===== src/rtl/ecc_mem_scrubber.sv =====
// Background scrubber for 39/32 SECDED memory: read, check, repair and count errors.
// Optional sticky uncorrectable-error address log when ECC_SCRUB_UCE_LOG_EN is defined.
module ecc_mem_scrubber #(
    parameter int ADDR_W   = 10,
    parameter int DEPTH    = 1024,
    parameter int INTERVAL = 256
) (
    input  logic              clk,
    input  logic              rst_n,
    input  logic              en,
    output logic              mem_req,
    output logic              mem_we,
    output logic [ADDR_W-1:0] mem_addr,
    output logic [38:0]       mem_wdata,
    input  logic              mem_gnt,
    input  logic              mem_rvalid,
    input  logic [38:0]       mem_rdata,
    output logic              err_valid,
    output logic [1:0]        err_type,
    output logic [ADDR_W-1:0] err_addr,
    output logic [15:0]       corr_cnt,
    output logic [15:0]       uncorr_cnt,
    output logic              pass_done,
    output logic              busy
`ifdef ECC_SCRUB_UCE_LOG_EN
    ,
    input  logic              uce_log_clr,
    output logic              uce_log_valid,
    output logic [ADDR_W-1:0] uce_log_addr
`endif
);

    localparam logic [2:0] S_IDLE    = 3'd0;
    localparam logic [2:0] S_WAIT    = 3'd1;
    localparam logic [2:0] S_RD_REQ  = 3'd2;
    localparam logic [2:0] S_RD_WAIT = 3'd3;
    localparam logic [2:0] S_CHECK   = 3'd4;
    localparam logic [2:0] S_WR_REQ  = 3'd5;
    localparam logic [2:0] S_NEXT    = 3'd6;

    // Check bits are the XOR of the Hamming positions of all set data bits;
    // data occupies positions 3..38 that are not powers of two, in order.
    function automatic logic [5:0] calc_checks(input logic [31:0] d);
        logic [5:0] c;
        int j;
        c = '0;
        j = 0;
        for (int pos = 1; pos <= 38; pos++) begin
            if ((pos & (pos - 1)) != 0) begin
                if (d[j[4:0]]) c = c ^ 6'(pos);
                j = j + 1;
            end
        end
        return c;
    endfunction

    function automatic logic [31:0] fix_data(input logic [31:0] d, input logic [5:0] s);
        logic [31:0] r;
        int j;
        r = d;
        j = 0;
        for (int pos = 1; pos <= 38; pos++) begin
            if ((pos & (pos - 1)) != 0) begin
                if (6'(pos) == s) r[j[4:0]] = ~r[j[4:0]];
                j = j + 1;
            end
        end
        return r;
    endfunction

    function automatic logic [38:0] encode(input logic [31:0] d);
        logic [5:0] c;
        c = calc_checks(d);
        return {^{c, d}, c, d};
    endfunction

    logic [2:0]        state;
    logic [ADDR_W-1:0] addr;
    logic [15:0]       wait_cnt;
    logic [38:0]       rdata_q;
    logic [38:0]       wdata_q;

    logic [5:0]        syn;
    logic              par;
    logic              is_corr;
    logic              is_uncorr;
    logic [31:0]       fixed_data;

    always_comb begin
        syn        = calc_checks(rdata_q[31:0]) ^ rdata_q[37:32];
        par        = ^rdata_q;
        is_corr    = par && (syn <= 6'd38);
        is_uncorr  = ((syn != 6'd0) || par) && !is_corr;
        fixed_data = fix_data(rdata_q[31:0], syn);
    end

    // req/gnt: req, we, addr and wdata hold steady until a cycle in which gnt=1
    // is sampled; read data arrives on a later cycle flagged by rvalid.
    assign mem_req   = (state == S_RD_REQ) || (state == S_WR_REQ);
    assign mem_we    = (state == S_WR_REQ);
    assign mem_addr  = addr;
    assign mem_wdata = wdata_q;
    assign busy      = (state != S_IDLE);

    always_ff @(posedge clk or negedge rst_n) begin
        if (!rst_n) begin
            state      <= S_IDLE;
            addr       <= '0;
            wait_cnt   <= '0;
            rdata_q    <= '0;
            wdata_q    <= '0;
            err_valid  <= 1'b0;
            err_type   <= 2'b00;
            err_addr   <= '0;
            corr_cnt   <= '0;
            uncorr_cnt <= '0;
            pass_done  <= 1'b0;
        end else begin
            err_valid <= 1'b0;
            pass_done <= 1'b0;
            case (state)
                S_IDLE: begin
                    if (en) begin
                        state    <= S_WAIT;
                        wait_cnt <= '0;
                    end
                end
                S_WAIT: begin
                    if (!en) begin
                        state <= S_IDLE;
                    end else if (wait_cnt == 16'(INTERVAL - 1)) begin
                        state <= S_RD_REQ;
                    end else begin
                        wait_cnt <= wait_cnt + 16'd1;
                    end
                end
                S_RD_REQ: begin
                    if (mem_gnt) state <= S_RD_WAIT;
                end
                S_RD_WAIT: begin
                    if (mem_rvalid) begin
                        rdata_q <= mem_rdata;
                        state   <= S_CHECK;
                    end
                end
                S_CHECK: begin
                    if (is_corr) begin
                        err_valid <= 1'b1;
                        err_type  <= 2'b01;
                        err_addr  <= addr;
                        if (corr_cnt != 16'hFFFF) corr_cnt <= corr_cnt + 16'd1;
                        wdata_q   <= encode(fixed_data);
                        state     <= S_WR_REQ;
                    end else if (is_uncorr) begin
                        err_valid <= 1'b1;
                        err_type  <= 2'b10;
                        err_addr  <= addr;
                        if (uncorr_cnt != 16'hFFFF) uncorr_cnt <= uncorr_cnt + 16'd1;
                        state     <= S_NEXT;
                    end else begin
                        state <= S_NEXT;
                    end
                end
                S_WR_REQ: begin
                    if (mem_gnt) state <= S_NEXT;
                end
                S_NEXT: begin
                    if (addr == ADDR_W'(DEPTH - 1)) begin
                        addr      <= '0;
                        pass_done <= 1'b1;
                    end else begin
                        addr <= addr + ADDR_W'(1);
                    end
                    wait_cnt <= '0;
                    state    <= en ? S_WAIT : S_IDLE;
                end
                default: state <= S_IDLE;
            endcase
        end
    end

`ifdef ECC_SCRUB_UCE_LOG_EN
    logic uce_event;
    assign uce_event = (state == S_CHECK) && is_uncorr;

    // A new error arriving with a clear re-arms the log rather than emptying it.
    always_ff @(posedge clk or negedge rst_n) begin
        if (!rst_n) begin
            uce_log_valid <= 1'b0;
            uce_log_addr  <= '0;
        end else if (uce_event && (!uce_log_valid || uce_log_clr)) begin
            uce_log_valid <= 1'b1;
            uce_log_addr  <= addr;
        end else if (uce_log_clr) begin
            uce_log_valid <= 1'b0;
        end
    end
`endif

endmodule


===== config.mk =====
export PLATFORM = ihp-sg13g2
export DESIGN_NAME = ecc_mem_scrubber
export DESIGN_NICKNAME = d
export VERILOG_FILES = /design/src/rtl/ecc_mem_scrubber.sv
export SDC_FILE = /design/constraint.sdc
export NUM_CORES = 1
export LEC_CHECK = 0
export ABC_AREA = 0
export BUFFER_PORTS_ARGS = -buffer_cell sg13g2_buf_1
export CORE_ASPECT_RATIO = 1.5
export CORE_MARGIN = 18
export CORE_UTILIZATION = 29
export CTS_BUF_LIST = sg13g2_buf_8
export CTS_CLUSTER_SIZE = 4
export DETAILED_ROUTE_END_ITERATION = 6
export GPL_TIMING_DRIVEN = 0
export PLACE_DENSITY = 0.47
export SLEW_MARGIN = 40
export SYNTH_ARGS = -nofsm -noshare
export SYNTH_HDL_FRONTEND = slang
export SYNTH_SLANG_ARGS = --single-unit

===== constraint.sdc =====
create_clock -name clk -period 2.5 [get_ports clk]
set_input_delay 0.25 -clock clk [delete_from_list [all_inputs] [get_ports clk]]
set_output_delay 0.25 -clock clk [all_outputs]
set_load 0.005 [all_outputs]

Yosys cells after proc, flatten, opt, wreduce, memory -nomap -nowiden
Cells that the tools add are included.
Widths: inputs -> output; s select.
{"block": "op_classes", "add_sub_neg": 4, "magnitude_cmp": 1, "n_eq_ne": 49, "mux": 183, "bitwise_logic": 96, "n_reduce_logical": 19}
{"operator": "$mux 6", "n": 76}
{"operator": "$mux 5", "n": 30}
{"operator": "$eq 5x6->1 const A", "n": 15}
{"operator": "$not 3->3", "n": 26}
{"operator": "$mux 4", "n": 14}
{"operator": "$add 16x1->16 const B", "n": 3}
{"operator": "$mux 16", "n": 3}
{"operator": "$not 2->2", "n": 24}
{"operator": "$pmux 16 s3", "n": 1}
{"operator": "$eq 4x6->1 const A", "n": 7}
{"operator": "$not 4->4", "n": 10}
{"operator": "$reduce_xor 39->1", "n": 1}
{"operator": "$mux 1", "n": 38}
{"operator": "$reduce_xor 38->1", "n": 1}
{"operator": "$eq 6x6->1 const A", "n": 6}
{"operator": "$mux 3", "n": 12}
{"operator": "$not 1->1", "n": 33}
{"operator": "$ne 16x16->1 const B", "n": 2}
{"operator": "$mux 10", "n": 3}
{"operator": "$pmux 3 s7", "n": 1}
{"operator": "$eq 3x6->1 const A", "n": 3}
{"operator": "$eq 16x8->1 const B", "n": 1}
{"operator": "$add 10x1->10 const B", "n": 1}
{"operator": "$eq 10x10->1 const B", "n": 1}
{"operator": "22 further kinds", "n": 40}
{"block": "word_totals", "ff_bits": 153, "out_inout_bits": 98, "elab_cells": 363}

Longest topological paths before layout
Gate-level depths: netlist of run 1.
{"block": "logic_depth", "depth_word": 194, "depth_mapped": 18, "mapped_depth_nobuf": 13}

Worst setup path after synthesis of run 1
No wires, ideal clock.
{"block": "synth_timing", "path_type": "flip-flop to flip-flop", "from": "reg rdata_q[25]", "to": "reg uncorr_cnt[6]", "arrival_ns": 2.306, "setup_slack_ns": 0.071, "path_stages_with_launch": 17, "path_buffers": 3, "synth_period_minus_slack_ns": 2.429, "path_cell_list": "dfrbpq_1 -> xnor2_1 -> xnor2_1 -> xnor2_1 -> xnor2_1 -> xnor2_1 -> xnor2_1 -> xnor2_1 -> o21ai_1 -> buf_4 -> inv_8 -> and3_1 -> buf_8 -> and4_1 -> buf_8 -> nand4_1 -> xnor2_1"}
{"block": "synth_between", "elab_chain_len": 16}
{"item": "start, declared", "line": "80", "text": "logic [38:0] rdata_q;"}
{"item": "start signal, assigned", "line": "142", "text": "rdata_q <= mem_rdata;"}
{"item": "$mux 5", "line": "50", "text": "if (d[j[4:0]]) c = c ^ 6'(pos);"}
{"item": "$not 2->2 (no source line) / $mux 6 (equally long branches)"}
{"item": "$mux 6 / $not 2->2 (equally long branches)"}
{"item": "$mux 6", "line": "50"}
{"item": "$not 3->3 (no source line) / $not 2->2 (equally long branches)"}
{"item": "$mux 6", "line": "50"}
{"item": "$mux 6 / $not 3->3 (equally long branches)"}
{"item": "$not 3->3 (no source line) / $mux 6 (equally long branches)"}
{"item": "$mux 6 / $not 3->3 (equally long branches)"}
{"item": "$mux 6", "line": "50"}
{"item": "$xor 6x6->6", "line": "90", "text": "syn = calc_checks(rdata_q[31:0]) ^ rdata_q[37:32];"}
{"item": "$le 6x6->1", "line": "92", "text": "is_corr = par && (syn <= 6'd38);"}
{"item": "$logic_and 1x1->1", "line": "92"}
{"item": "$logic_not 1->1", "line": "93", "text": "is_uncorr = ((syn != 6'd0) || par) && !is_corr;"}
{"item": "$logic_and 1x1->1", "line": "93"}
{"item": "$reduce_and 4->1 (no source line) *"}
{"item": "end signal, assigned", "line": "158", "text": "if (uncorr_cnt != 16'hFFFF) uncorr_cnt <= uncorr_cnt + 16'd1;"}
{"item": "end, declared", "line": "22", "text": "output logic [15:0] uncorr_cnt,"}
Every way passes the cells marked *; elsewhere a longest branch is shown, timed or not.
A chain may end at the register's enable or synchronous reset.

Final worst setup path of run 1
{"block": "layout_timing", "from": "reg rdata_q[24]", "to": "reg wdata_q[27], in the netlist mem_wdata[27]"}
{"block": "layout_between", "elab_chain_len": 16}
{"item": "$mux 5", "line": "50"}
{"item": "$not 5->5 (no source line)"}
{"item": "$mux 5", "line": "50"}
{"item": "$mux 6", "line": "50"}
{"item": "$not 2->2 (no source line) / $mux 6 (equally long branches)"}
{"item": "$mux 6", "line": "50"}
{"item": "$not 3->3 (no source line) / $not 2->2 (equally long branches)"}
{"item": "$mux 6", "line": "50"}
{"item": "$mux 6 / $not 3->3 (equally long branches)"}
{"item": "$mux 6", "line": "50"}
{"item": "$not 3->3 (no source line)"}
{"item": "$mux 6", "line": "50"}
{"item": "$xor 6x6->6", "line": "90"}
{"item": "$le 6x6->1", "line": "92"}
{"item": "$logic_and 1x1->1", "line": "92"}
{"item": "$reduce_and 2->1 (no source line)"}
{"item": "end signal, assigned", "line": "152", "text": "wdata_q <= encode(fixed_data);"}
{"item": "end, declared", "line": "81", "text": "logic [38:0] wdata_q;"}
Several ways; a longest one is shown, not always the timed one.

==> summary.txt, run 1 <==
Run status
  • Run status: complete, but fails checks
  • Failing checks: fanout limit, setup timing

Timing
  • Max-slew violation count: 0
  • Slew margin rel.: 0.8897
  • Final hold vios: 0
  • Period utilization: 1.017
  • RSZ-0062 raised after global routing: yes
  • Final setup margin: -0.04133 ns
  • Clk_skew: 0.007669 ns
  • Final setup fails: 38
  • Max Fclk: 393.5 MHz
  • Pins over their fanout limit: 1
  • Setup TNS: -0.6713 ns
  • Fin crit period: 2.541 ns
  • Least-Margin Pin Slew: 0.2767 ns
  • Hold Slack: 0.1230 ns

Clocking
  • Clk buf depth: 3
  • Worst skew pair latency: 0.31 ns
  • CTS Hold Bufs: 0
  • CTS tree: done
  • Root Driver: buf_8
  • CTS Sinks: 153
  • Clock transition at the registers of the reported paths: 0.03 ns
  • CTS HTree Levels: 5
  • Total CTS buffers: 49

Synthesis
  • Mapped Avg Cell Area: 18.83 um2
  • Mapped Nets: 811
  • Post-synthesis xor/xnor area fraction: 0.2041
  • Flops & latches, synth: 153
  • Top cells by area, synth: dfrbpq_1 (52%), xnor2_1 (17%), mux2_1 (6.4%)
  • Area fraction in compound gates after synthesis: 0.04461
  • Main combinational cell family by area after synthesis: XOR/XNOR gates
  • Mux contribution to synthesized area: 0.06409
  • Sequential share of the synthesized area: 0.5191
  • Post-synthesis simple-gate area fraction: 0.1356
  • Post-Synthesis Cells: 767
  • Post-synth top area cell: dfrbpq_1
  • Cell Area, Synth: 14440 um2
  • Warnings, synthesis: 1
  • Synth cell types: 29
  • Post-synth top area share: 0.5191

Final layout
  • Layout area overhead: 32.47%
  • Commonest non-fill, non-tap cell in the layout: buf_1
  • Diode count: 0
  • Most frequent cells in the layout: buf_1 (310), xnor2_1 (167), dfrbpq_1 (138)
  • Final cell count without fillers: 1157
  • Final #Nets: 1196
  • Share of layout cells above drive strength 1: 0.1400

Route
  • Vias: 6285
  • Routed WL: 33.36 mm
  • Drc violations: 0
  • 1st-iter DRT viols: 262
  • Post-DRT Antenna Nets: 0
  • Metal3 WL: 14.26 mm
  • Iteration count of the initial detailed-routing pass: 5
  • DRT Metal2 WL: 17.90 mm
  • Via density: 5.432
  • WL Metal4: 1.207 mm
  • Routed len/inst: 28.83 um

Die
  • I/O pin count: 142
  • Core Rows: 72
  • Die Span Y: 309.3 um
  • Initial Util: 0.2916
  • Tap cells: 0
  • Core Footprint: 49510 um2
  • Die Wd: 218.2 um
  • Die ar.: 67480 um2

Placed design
  • # port buffers: 141
  • Post-DP HPWL: 25.23 mm
  • Number of cells after detailed placement: 961
  • Routability cong.: 0.4775

Critical path
  • WP buf/inv: 11
  • Slowest cell on crit path: dfrbpq_2
  • Critical Path Max Stage Delay: 0.20 ns
  • Crit-path cells: xnor2_1 -> xnor2_1 -> buf_1 -> xnor2_1 -> xnor2_1 -> buf_2 -> xnor2_1 -> buf_2 -> nand2_2 -> a21oi_2 -> o21ai_1 -> buf_2 -> nand3b_1 -> buf_4 -> buf_16 -> buf_16 -> buf_16 -> buf_16 -> buf_16 -> buf_16 -> o21ai_1
  • Crit. End Element: flop
  • Critical path's top delay family: buffers and inverters
  • Worst Path Arrival: 2.72 ns
  • Crit start category: flop
  • CP dominant cell by count: buf_16
  • Worst Path Required: 2.68 ns
  • Crit Path Category: reg -> reg
  • Crit-path max FO: 8

Min path
  • Hold WC Path Type: in -> reg

Global route
  • Largest net degree at the start of global routing: 17
  • Vias in the first global route: 6781
  • First-pass GRT wire length: 49.69 mm
  • GRT Total Usage: 0.06707
  • Gr ovfl total: 0
  • Initial antenna violation count: 0

Flow run
  • Maxcap violations: 0
==> final cells by class <==
class | instances | area (um2)
Clock buffer | 49 | 1156
Fill cell | 3136 | 30380
Buffer | 38 | 544.3
Multi-Input combinational cell | 555 | 6574
Timing Repair Buffer | 338 | 3188
Clock inverter | 7 | 38.10
Sequential cell | 153 | 7523
Inverter | 17 | 105.2
==> cell usage after synthesis (all sizes together) <==
cell type / count
a21o: 3
a21oi: 12
a221oi: 3
and2: 12
and3: 6
and4: 5
buf: 42
dfrbpq: 153
inv: 17
mux2: 51
nand2: 78
nand2b: 8
nand3: 23
nand3b: 2
nand4: 13
nor2: 66
nor2b: 3
nor3: 7
nor4: 2
o21ai: 50
or2: 6
or4: 2
xnor2: 167
xor2: 36
==> what timing repair did <==
action,CTS,global route
endpoints found under the setup margin,85,72
resized for setup,65,95
setup buffers,111,53
pin swaps,51,57
==> cell families after synthesis <==
family,count (synthesis)
compound gates,68
simple gates,233
mux,51
flops,153
xor+xnor,203
buf+inv,59
==> flip-flops by register name, indices dropped and copies added, names as in the netlist <==
register    cells
mem_addr       10
state           3
corr_cnt       16
mem_wdata      39
wait_cnt       16
pass_done       1
err_addr       10
uncorr_cnt     16
rdata_q        39
err_valid       1
err_type        2
==> worst register-to-register path, delay by kind of cell (launching register included) <==
family                    cells  stage delay [ns]
and+or+nand+nor               2             0.17
AOI/OAI and AO/OA             3             0.25
buffers and inverters        11             1.06
xor gates and xnor gates      5             0.72
DFF                           1             0.20
==> worst paths after layout <==
| kind | from | end | slack, ns | cells past startpoint |
|---|---|---|---|---|
| worst min register to register | uncorr_cnt[10]$_DFFE_PN0P_ | uncorr_cnt[10]$_DFFE_PN0P_ | 0.28 | 1 |
| worst max register to register | rdata_q[24]$_DFFE_PN0P_ | mem_wdata[27]$_DFFE_PN0P_ | -0.04 | 21 |
| min in group asynchronous | rst_n | rdata_q[0]$_DFFE_PN0P_ | 0.48 | 3 |
| max in group asynchronous | rst_n | corr_cnt[7]$_DFFE_PN0P_ | 1.33 | 5 |
| worst max-delay path | rdata_q[24]$_DFFE_PN0P_ | mem_wdata[27]$_DFFE_PN0P_ | -0.04 | 21 |
| worst min-delay path | mem_rdata[34] | rdata_q[34]$_DFFE_PN0P_ | 0.12 | 2 |
==> stage by stage <==
stage	setup WS [ns]	instance area (um2)	util
6_report	-0.04133	19130	0.3863
5_1_grt	-0.2263	19130	0.3863
4_1_cts	-0.01872	18050	0.3646
3_5_place_dp	-1.189	15850	0.3201
3_3_place_gp	-1.849	15460	0.3123
2_1_floorplan	0.07090	14440	-
==> per-layer routing <==
metal / vias to the layer above / GRT usage / part of all wire
Metal1: 3421 / - / -
Metal2: 2779 / 0.1734 / 0.54
Metal3: 85 / 0.1018 / 0.43
Metal4: 0 / 0.001716 / 0.036
Metal5: - / 0 / 0
Power of run 1 is not shown: default switching activity piles up to over one toggle a cycle in this logic, so the estimate is an artifact.
==> inputs of run 2 (changes only) <==
--- a/config.mk
+++ b/config.mk
@@ -14,7 +14,7 @@
 export CTS_CLUSTER_SIZE = 4
 export DETAILED_ROUTE_END_ITERATION = 6
 export GPL_TIMING_DRIVEN = 0
-export PLACE_DENSITY = 0.47
+export MAX_ROUTING_LAYER = Metal4
 export SLEW_MARGIN = 40
 export SYNTH_ARGS = -nofsm -noshare
 export SYNTH_HDL_FRONTEND = slang
==> run 2 against run 1 <==
Cell area fell by 2.8%. Worst setup slack improved by 0.0097 ns. Flip-flop and latch count did not move. Global-route usage rose by 2.6 points. Non-clock buffer count fell by 13. Core utilization fell by 1.1 points. The run still ends with fanout limit, setup timing unresolved. Highest routed layer unchanged. Count of clock-buffer cells in the layout did not move. Worst hold slack barely moved. Critical path depth fell by 4. Final cell count fell by 1.1%.
==> summary.txt, run 2 (synthesis gave the netlist of run 1 again) <==
Run status
  • Run status: complete, but fails checks (unchanged)
  • Failing checks: fanout limit, setup timing (unchanged)

Die
  • Die Wd: 218.2 um (unchanged)
  • Die ar.: 67480 um2 (unchanged)
  • Tap cells: 0 (unchanged)
  • Core Footprint: 49510 um2 (unchanged)
  • Die Span Y: 309.3 um (unchanged)
  • Initial Util: 0.2916 (unchanged)
  • I/O pin count: 142 (unchanged)
  • Core Rows: 72 (unchanged)

Final layout
  • Filler cells: 3070 (was 3136)
  • Multi-input logic area: 6519 um2 (was 6574 um2)
  • Final cell count without fillers: 1144 (was 1157)
  • Share of layout cells above drive strength 1: 0.1233 (was 0.1400)
  • Layout area overhead: 28.71% (was 32.47%)
  • Register area: 7526 um2 (was 7523 um2)
  • Final #Nets: 1183 (was 1196)
  • Commonest non-fill, non-tap cell in the layout: buf_1 (unchanged)
  • Most frequent cells in the layout: buf_1 (305), xnor2_1 (167), dfrbpq_1 (136) (was buf_1 (310), xnor2_1 (167), dfrbpq_1 (138))
  • Design area: 18580 um2 (was 19130 um2)
  • Diode count: 0 (unchanged)

Critical path
  • Crit Path Category: reg -> reg (unchanged)
  • Worst r2r dst: mem_wdata[38]$_DFFE_PN0P_ (was mem_wdata[27]$_DFFE_PN0P_)
  • Crit-path max FO: 8 (unchanged)
  • CP dominant cell by count: xnor2_1 (was buf_16)
  • Worst Path Required: 2.69 ns (was 2.68 ns)
  • Worst Path Arrival: 2.72 ns (about the same)
  • Reg-to-Reg Start: rdata_q[10]$_DFFE_PN0P_ (was rdata_q[24]$_DFFE_PN0P_)
  • Crit-path cells: xnor2_1 -> xnor2_1 -> buf_2 -> xnor2_1 -> xnor2_1 -> buf_2 -> xnor2_1 -> buf_2 -> buf_8 -> a221oi_1 -> mux2_2 -> xnor2_1 -> xnor2_1 -> xnor2_1 -> xor2_1 -> xnor2_1 -> o21ai_1 (was xnor2_1 -> xnor2_1 -> buf_1 -> xnor2_1 -> xnor2_1 -> buf_2 -> xnor2_1 -> buf_2 -> nand2_2 -> a21oi_2 -> o21ai_1 -> buf_2 -> nand3b_1 -> buf_4 -> buf_16 -> buf_16 -> buf_16 -> buf_16 -> buf_16 -> buf_16 -> o21ai_1)
  • Crit start category: flop (unchanged)
  • Critical Path Max Stage Delay: 0.24 ns (was 0.20 ns)
  • FF-to-FF path depth: 17 (was 21)
  • Crit. End Element: flop (unchanged)
  • Slowest cell on crit path: mux2_2 (was dfrbpq_2)
  • Reg2Reg Setup Slack: -0.03 ns (was -0.04 ns)

Timing
  • Least-Margin Pin Slew: 0.2861 ns (was 0.2767 ns)
  • Fin crit period: 2.532 ns (was 2.541 ns)
  • Max Fclk: 395.0 MHz (was 393.5 MHz)
  • Slew margin rel.: 0.8859 (was 0.8897)
  • Pins over their fanout limit: 1 (unchanged)
  • Final setup margin: -0.03167 ns (was -0.04133 ns)
  • Period utilization: 1.013 (was 1.017)
  • Setup TNS: -0.2534 ns (was -0.6713 ns)
  • Clk_skew: 0.009529 ns (was 0.007669 ns)
  • Final hold vios: 0 (unchanged)
  • Hold Slack: 0.1235 ns (was 0.1230 ns)
  • RSZ-0062 raised after global routing: yes (unchanged)
  • Final setup fails: 18 (was 38)
  • Max-slew violation count: 0 (unchanged)

Route
  • 1st-iter DRT viols: 335 (was 262)
  • Iteration count of the initial detailed-routing pass: 5 (unchanged)
  • Routed WL: 33.29 mm (was 33.36 mm)
  • Drc violations: 0 (unchanged)
  • Vias: 6553 (was 6285)
  • Via density: 5.728 (was 5.432)
  • Post-DRT Antenna Nets: 0 (unchanged)
  • Routed len/inst: 29.10 um (was 28.83 um)

Placed design
  • Routability cong.: 0.5925 (was 0.4775)
  • Post-DP HPWL: 24.99 mm (was 25.23 mm)
  • # port buffers: 141 (unchanged)
  • DP Area: 15850 um2 (about the same)
  • Number of cells after detailed placement: 962 (was 961)

Clocking
  • Clock transition at the registers of the reported paths: 0.03 ns (about the same)
  • Root Driver: buf_8 (unchanged)
  • Total CTS buffers: 49 (unchanged)
  • CTS Sinks: 153 (unchanged)
  • CTS HTree Levels: 5 (unchanged)
  • CTS tree: done (unchanged)
  • Worst skew pair latency: 0.32 ns (was 0.31 ns)
  • Clk buf depth: 3 (unchanged)

Global route
  • Initial antenna violation count: 0 (unchanged)
  • Vias in the first global route: 6748 (was 6781)
  • First-pass GRT wire length: 49.79 mm (was 49.69 mm)
  • GRT Total Usage: 0.09334 (was 0.06707)
  • Gr ovfl total: 0 (unchanged)
  • Largest net degree at the start of global routing: 17 (unchanged)

Min path
  • Hold WC Path Type: in -> reg (unchanged)
  • Cell depth of the worst hold path: 2 (unchanged)
  • Worst hold start: mem_rdata[3] (was mem_rdata[34])
  • Hold worst-path end: rdata_q[3]$_DFFE_PN0P_ (was rdata_q[34]$_DFFE_PN0P_)

Flow run
  • Maxcap violations: 0 (unchanged)
run 2: changes by cell type in the layout (fill, tap and decap cells not counted), moves of 3 or more:
cell,before,now
nand2_1,61,72
nand2_2,17,6
buf_16,18,9
buf_1,310,305
buf_8,63,58
buf_2,29,32
buf_4,5,8
run 2: worst max path at each step:
stage | cells after the start | end | slack [ns] | from
floorplan | 16 | uncorr_cnt[6]$_DFFE_PN0P_ | 0.07 | rdata_q[25]$_DFFE_PN0P_
global placement | 1 | pass_done$_DFF_PN0_ | -1.69 | rst_n
detailed placement | 17 | err_type[1]$_DFFE_PN0P_ | -1.07 | rdata_q[25]$_DFFE_PN0P_
CTS | 19 | uncorr_cnt[12]$_DFFE_PN0P_ | -0.005 | rdata_q[17]$_DFFE_PN0P_
global route | 19 | corr_cnt[4]$_DFFE_PN0P_ | -0.23 | rdata_q[17]$_DFFE_PN0P_
finish | 17 | mem_wdata[38]$_DFFE_PN0P_ | -0.03 | rdata_q[10]$_DFFE_PN0P_
run 2: layout make-up:
type	instances	area share
multi-input combinational	555	0.3508
clock inverter	7	0.002050
timing repair buffer	326	0.1509
inverter	17	0.005662
sequential	153	0.4050
clock buffer	49	0.06219
buffer	37	0.02343
run 2: repair_timing:
action                                  4_1_cts  5_1_grt
pin swaps                                    50       52
hold buffers                                  0        0
gates resized for setup                      56       47
endpoints found under the setup margin       85       70
setup buffers                               123       37
run 2: layer usage:
metal	GRT usage	routed length, um	vias up
Metal2	0.1847	18510	2960
Metal4	0.001650	1580	0
Metal5	-	0	-
Metal1	-	-	3399
Metal3	0.09358	13200	194
run 2: through the flow:
step	worst slack, ns	utilization
3_3_place_gp	-1.689	0.3123
2_1_floorplan	0.07090	-
3_5_place_dp	-1.068	0.3202
6_report	-0.03167	0.3754
4_1_cts	-0.005302	0.3661
5_1_grt	-0.2317	0.3754
run 2: worst max-delay path: cells and delay by family, from the launching register on:
kind,cells,cell delay [ns]
buffers and inverters,4,0.46
xor gates and xnor gates,10,1.24
AOI/OAI and AO/OA,2,0.24
DFF,1,0.21
muxes,1,0.24
Power of run 2 is left out for the same reason.
==> inputs of run 3 (changes only) <==
--- a/config.mk
+++ b/config.mk
@@ -7,8 +7,9 @@
 export LEC_CHECK = 0
 export ABC_AREA = 0
 export BUFFER_PORTS_ARGS = -buffer_cell sg13g2_buf_1
+export CAP_MARGIN = 20
 export CORE_ASPECT_RATIO = 1.5
-export CORE_MARGIN = 18
+export CORE_MARGIN = 20
 export CORE_UTILIZATION = 29
 export CTS_BUF_LIST = sg13g2_buf_8
 export CTS_CLUSTER_SIZE = 4
==> run 3 against run 2 <==
The run still ends with fanout limit, setup timing unresolved. Sequential share of layout area up 0.16 points. Clock skew about the same. Register-to-register slack worse by 0.04 ns. Worst setup slack lost 0.038 ns. Global-route usage is 0.81 points lower. Maximum frequency is 1.5% lower. Core utilization increased by 0.33 points. Critical path type unchanged.
==> summary.txt, run 3 (synthesis gave the netlist of run 1 again) <==
Run status
  • Run status: complete, but fails checks (unchanged)
  • Failing checks: fanout limit, setup timing (unchanged)

Clocking
  • CTS tree: done (unchanged)
  • CTS HTree Levels: 5 (unchanged)
  • Root Driver: buf_8 (unchanged)
  • Worst skew pair latency: 0.31 ns (was 0.32 ns)
  • Clock transition at the registers of the reported paths: 0.03 ns (about the same)
  • CTS Sinks: 153 (unchanged)
  • Total CTS buffers: 49 (unchanged)
  • Clk buf depth: 3 (unchanged)
  • CTS Hold Bufs: 0 (unchanged)

Min path
  • Cell depth of the worst hold path: 2 (unchanged)
  • Hold WC Path Type: in -> reg (unchanged)

Final layout
  • Layout area overhead: 28.05% (was 28.71%)
  • Most frequent cells in the layout: buf_1 (288), xnor2_1 (167), dfrbpq_1 (141) (was buf_1 (305), xnor2_1 (167), dfrbpq_1 (136))
  • Filler cells: 3027 (was 3070)
  • Diode count: 0 (unchanged)
  • Final #Nets: 1163 (was 1183)
  • Final cell count without fillers: 1124 (was 1144)
  • Commonest non-fill, non-tap cell in the layout: buf_1 (unchanged)
  • Share of layout cells above drive strength 1: 0.1201 (was 0.1233)

Die
  • Core Footprint: 48820 um2 (was 49510 um2)
  • Core Rows: 71 (was 72)
  • Tap cells: 0 (unchanged)
  • Die Span Y: 313.3 um (was 309.3 um)
  • Die Wd: 222.2 um (was 218.2 um)
  • Die ar.: 69610 um2 (was 67480 um2)
  • Initial Util: 0.2957 (was 0.2916)
  • I/O pin count: 142 (unchanged)

Placed design
  • Number of cells after detailed placement: 961 (was 962)
  • Setup WS pre-CTS: -1.086 ns (was -1.068 ns)
  • # port buffers: 141 (unchanged)
  • Post-DP HPWL: 25.23 mm (was 24.99 mm)
  • Routability cong.: 0.6119 (was 0.5925)

Timing
  • Fin crit period: 2.570 ns (was 2.532 ns)
  • Clk_skew: 0.009081 ns (was 0.009529 ns)
  • Max-slew violation count: 0 (unchanged)
  • Period utilization: 1.028 (was 1.013)
  • Final hold vios: 0 (unchanged)
  • Hold Slack: 0.1288 ns (was 0.1235 ns)
  • Final setup fails: 5 (was 18)
  • Slew margin rel.: 0.8767 (was 0.8859)
  • RSZ-0062 raised after global routing: yes (unchanged)
  • Final setup margin: -0.06974 ns (was -0.03167 ns)
  • Max Fclk: 389.1 MHz (was 395.0 MHz)
  • Pins over their fanout limit: 1 (unchanged)
  • Least-Margin Pin Slew: 0.3092 ns (was 0.2861 ns)

Route
  • Metal3 WL: 13.27 mm (was 13.20 mm)
  • Routed len/inst: 29.24 um (was 29.10 um)
  • Drc violations: 0 (unchanged)
  • Iteration count of the initial detailed-routing pass: 5 (unchanged)
  • Routed WL: 32.87 mm (was 33.29 mm)
  • Vias: 6450 (was 6553)
  • DRT Metal2 WL: 18.36 mm (was 18.51 mm)
  • 1st-iter DRT viols: 318 (was 335)
  • Via density: 5.738 (was 5.728)
  • WL Metal4: 1.232 mm (was 1.580 mm)
  • Post-DRT Antenna Nets: 0 (unchanged)

Global route
  • GRT Total Usage: 0.08523 (was 0.09334)
  • Largest net degree at the start of global routing: 17 (unchanged)
  • Initial antenna violation count: 0 (unchanged)
  • Gr ovfl total: 0 (unchanged)
  • First-pass GRT wire length: 47.65 mm (was 49.79 mm)
  • Vias in the first global route: 6405 (was 6748)

Critical path
  • Worst Path Arrival: 2.75 ns (was 2.72 ns)
  • Worst Path Required: 2.68 ns (was 2.69 ns)
  • Crit start category: flop (unchanged)
  • Crit-path max FO: 4 (was 8)
  • Crit Path Category: reg -> reg (unchanged)
  • Crit. End Element: flop (unchanged)
  • FF-to-FF path depth: 20 (was 17)

Flow run
  • Maxcap violations: 0 (unchanged)
run 3: layout make-up:
cell class	instances	area [um2]	share of cell area
buffer	36	460.9	0.02493
clock buffer	49	1156	0.06251
clock inverter	7	38.10	0.002061
inverter	17	105.2	0.005692
multi-input combinational	555	6526	0.3530
sequential	153	7517	0.4066
timing repair buffer	307	2685	0.1452
run 3: layer usage:
layer	global-route usage	up-vias	part of all wire
Metal5	-	-	0
Metal3	0.08899	160	0.40
Metal2	0.1643	2940	0.56
Metal1	-	3350	-
Metal4	0.001433	0	0.037
run 3: critical path: stages, from the launching register on:
cell,delay [ns]
dfrbpq_2,0.19
xnor2_1,0.14
xnor2_1,0.14
buf_1,0.11
xnor2_1,0.12
buf_2,0.12
xnor2_1,0.08
buf_2,0.11
xnor2_1,0.11
buf_2,0.12
nand2b_1,0.06
buf_2,0.09
buf_8,0.08
nand3b_1,0.12
xor2_1,0.10
buf_2,0.12
xor2_1,0.12
xnor2_1,0.13
xor2_1,0.16
xnor2_1,0.12
o21ai_1,0.10
run 3: stage by stage:
stage / cell area, um2 / utilization / TNS [ns]
2_1_floorplan: 14440 / - / 0
3_3_place_gp: 15460 / 0.3167 / -274.58
3_5_place_dp: 15850 / 0.3246 / -56.30
4_1_cts: 17720 / 0.3629 / 0
5_1_grt: 18490 / 0.3787 / -4.762
6_report: 18490 / 0.3787 / -0.2187
run 3: path summary, 6_finish.rpt:
kind | from | endpoint | slack, ns
max | rdata_q[24]$_DFFE_PN0P_ | mem_wdata[38]$_DFFE_PN0P_ | -0.07
min | mem_rdata[14] | rdata_q[14]$_DFFE_PN0P_ | 0.13
max reg2reg | rdata_q[24]$_DFFE_PN0P_ | mem_wdata[38]$_DFFE_PN0P_ | -0.07
min reg2reg | mem_wdata[25]$_DFFE_PN0P_ | mem_wdata[25]$_DFFE_PN0P_ | 0.28
max in group asynchronous | rst_n | mem_wdata[12]$_DFFE_PN0P_ | 1.20
min in group asynchronous | rst_n | mem_wdata[37]$_DFFE_PN0P_ | 0.50
run 3: what timing repair did:
item                       in CTS  in global routing
pin swaps                      39                 57
setup buffers                  70                 50
resized for setup              45                 57
setup endpoints to repair      85                 67
Power of run 3 is left out for the same reason.
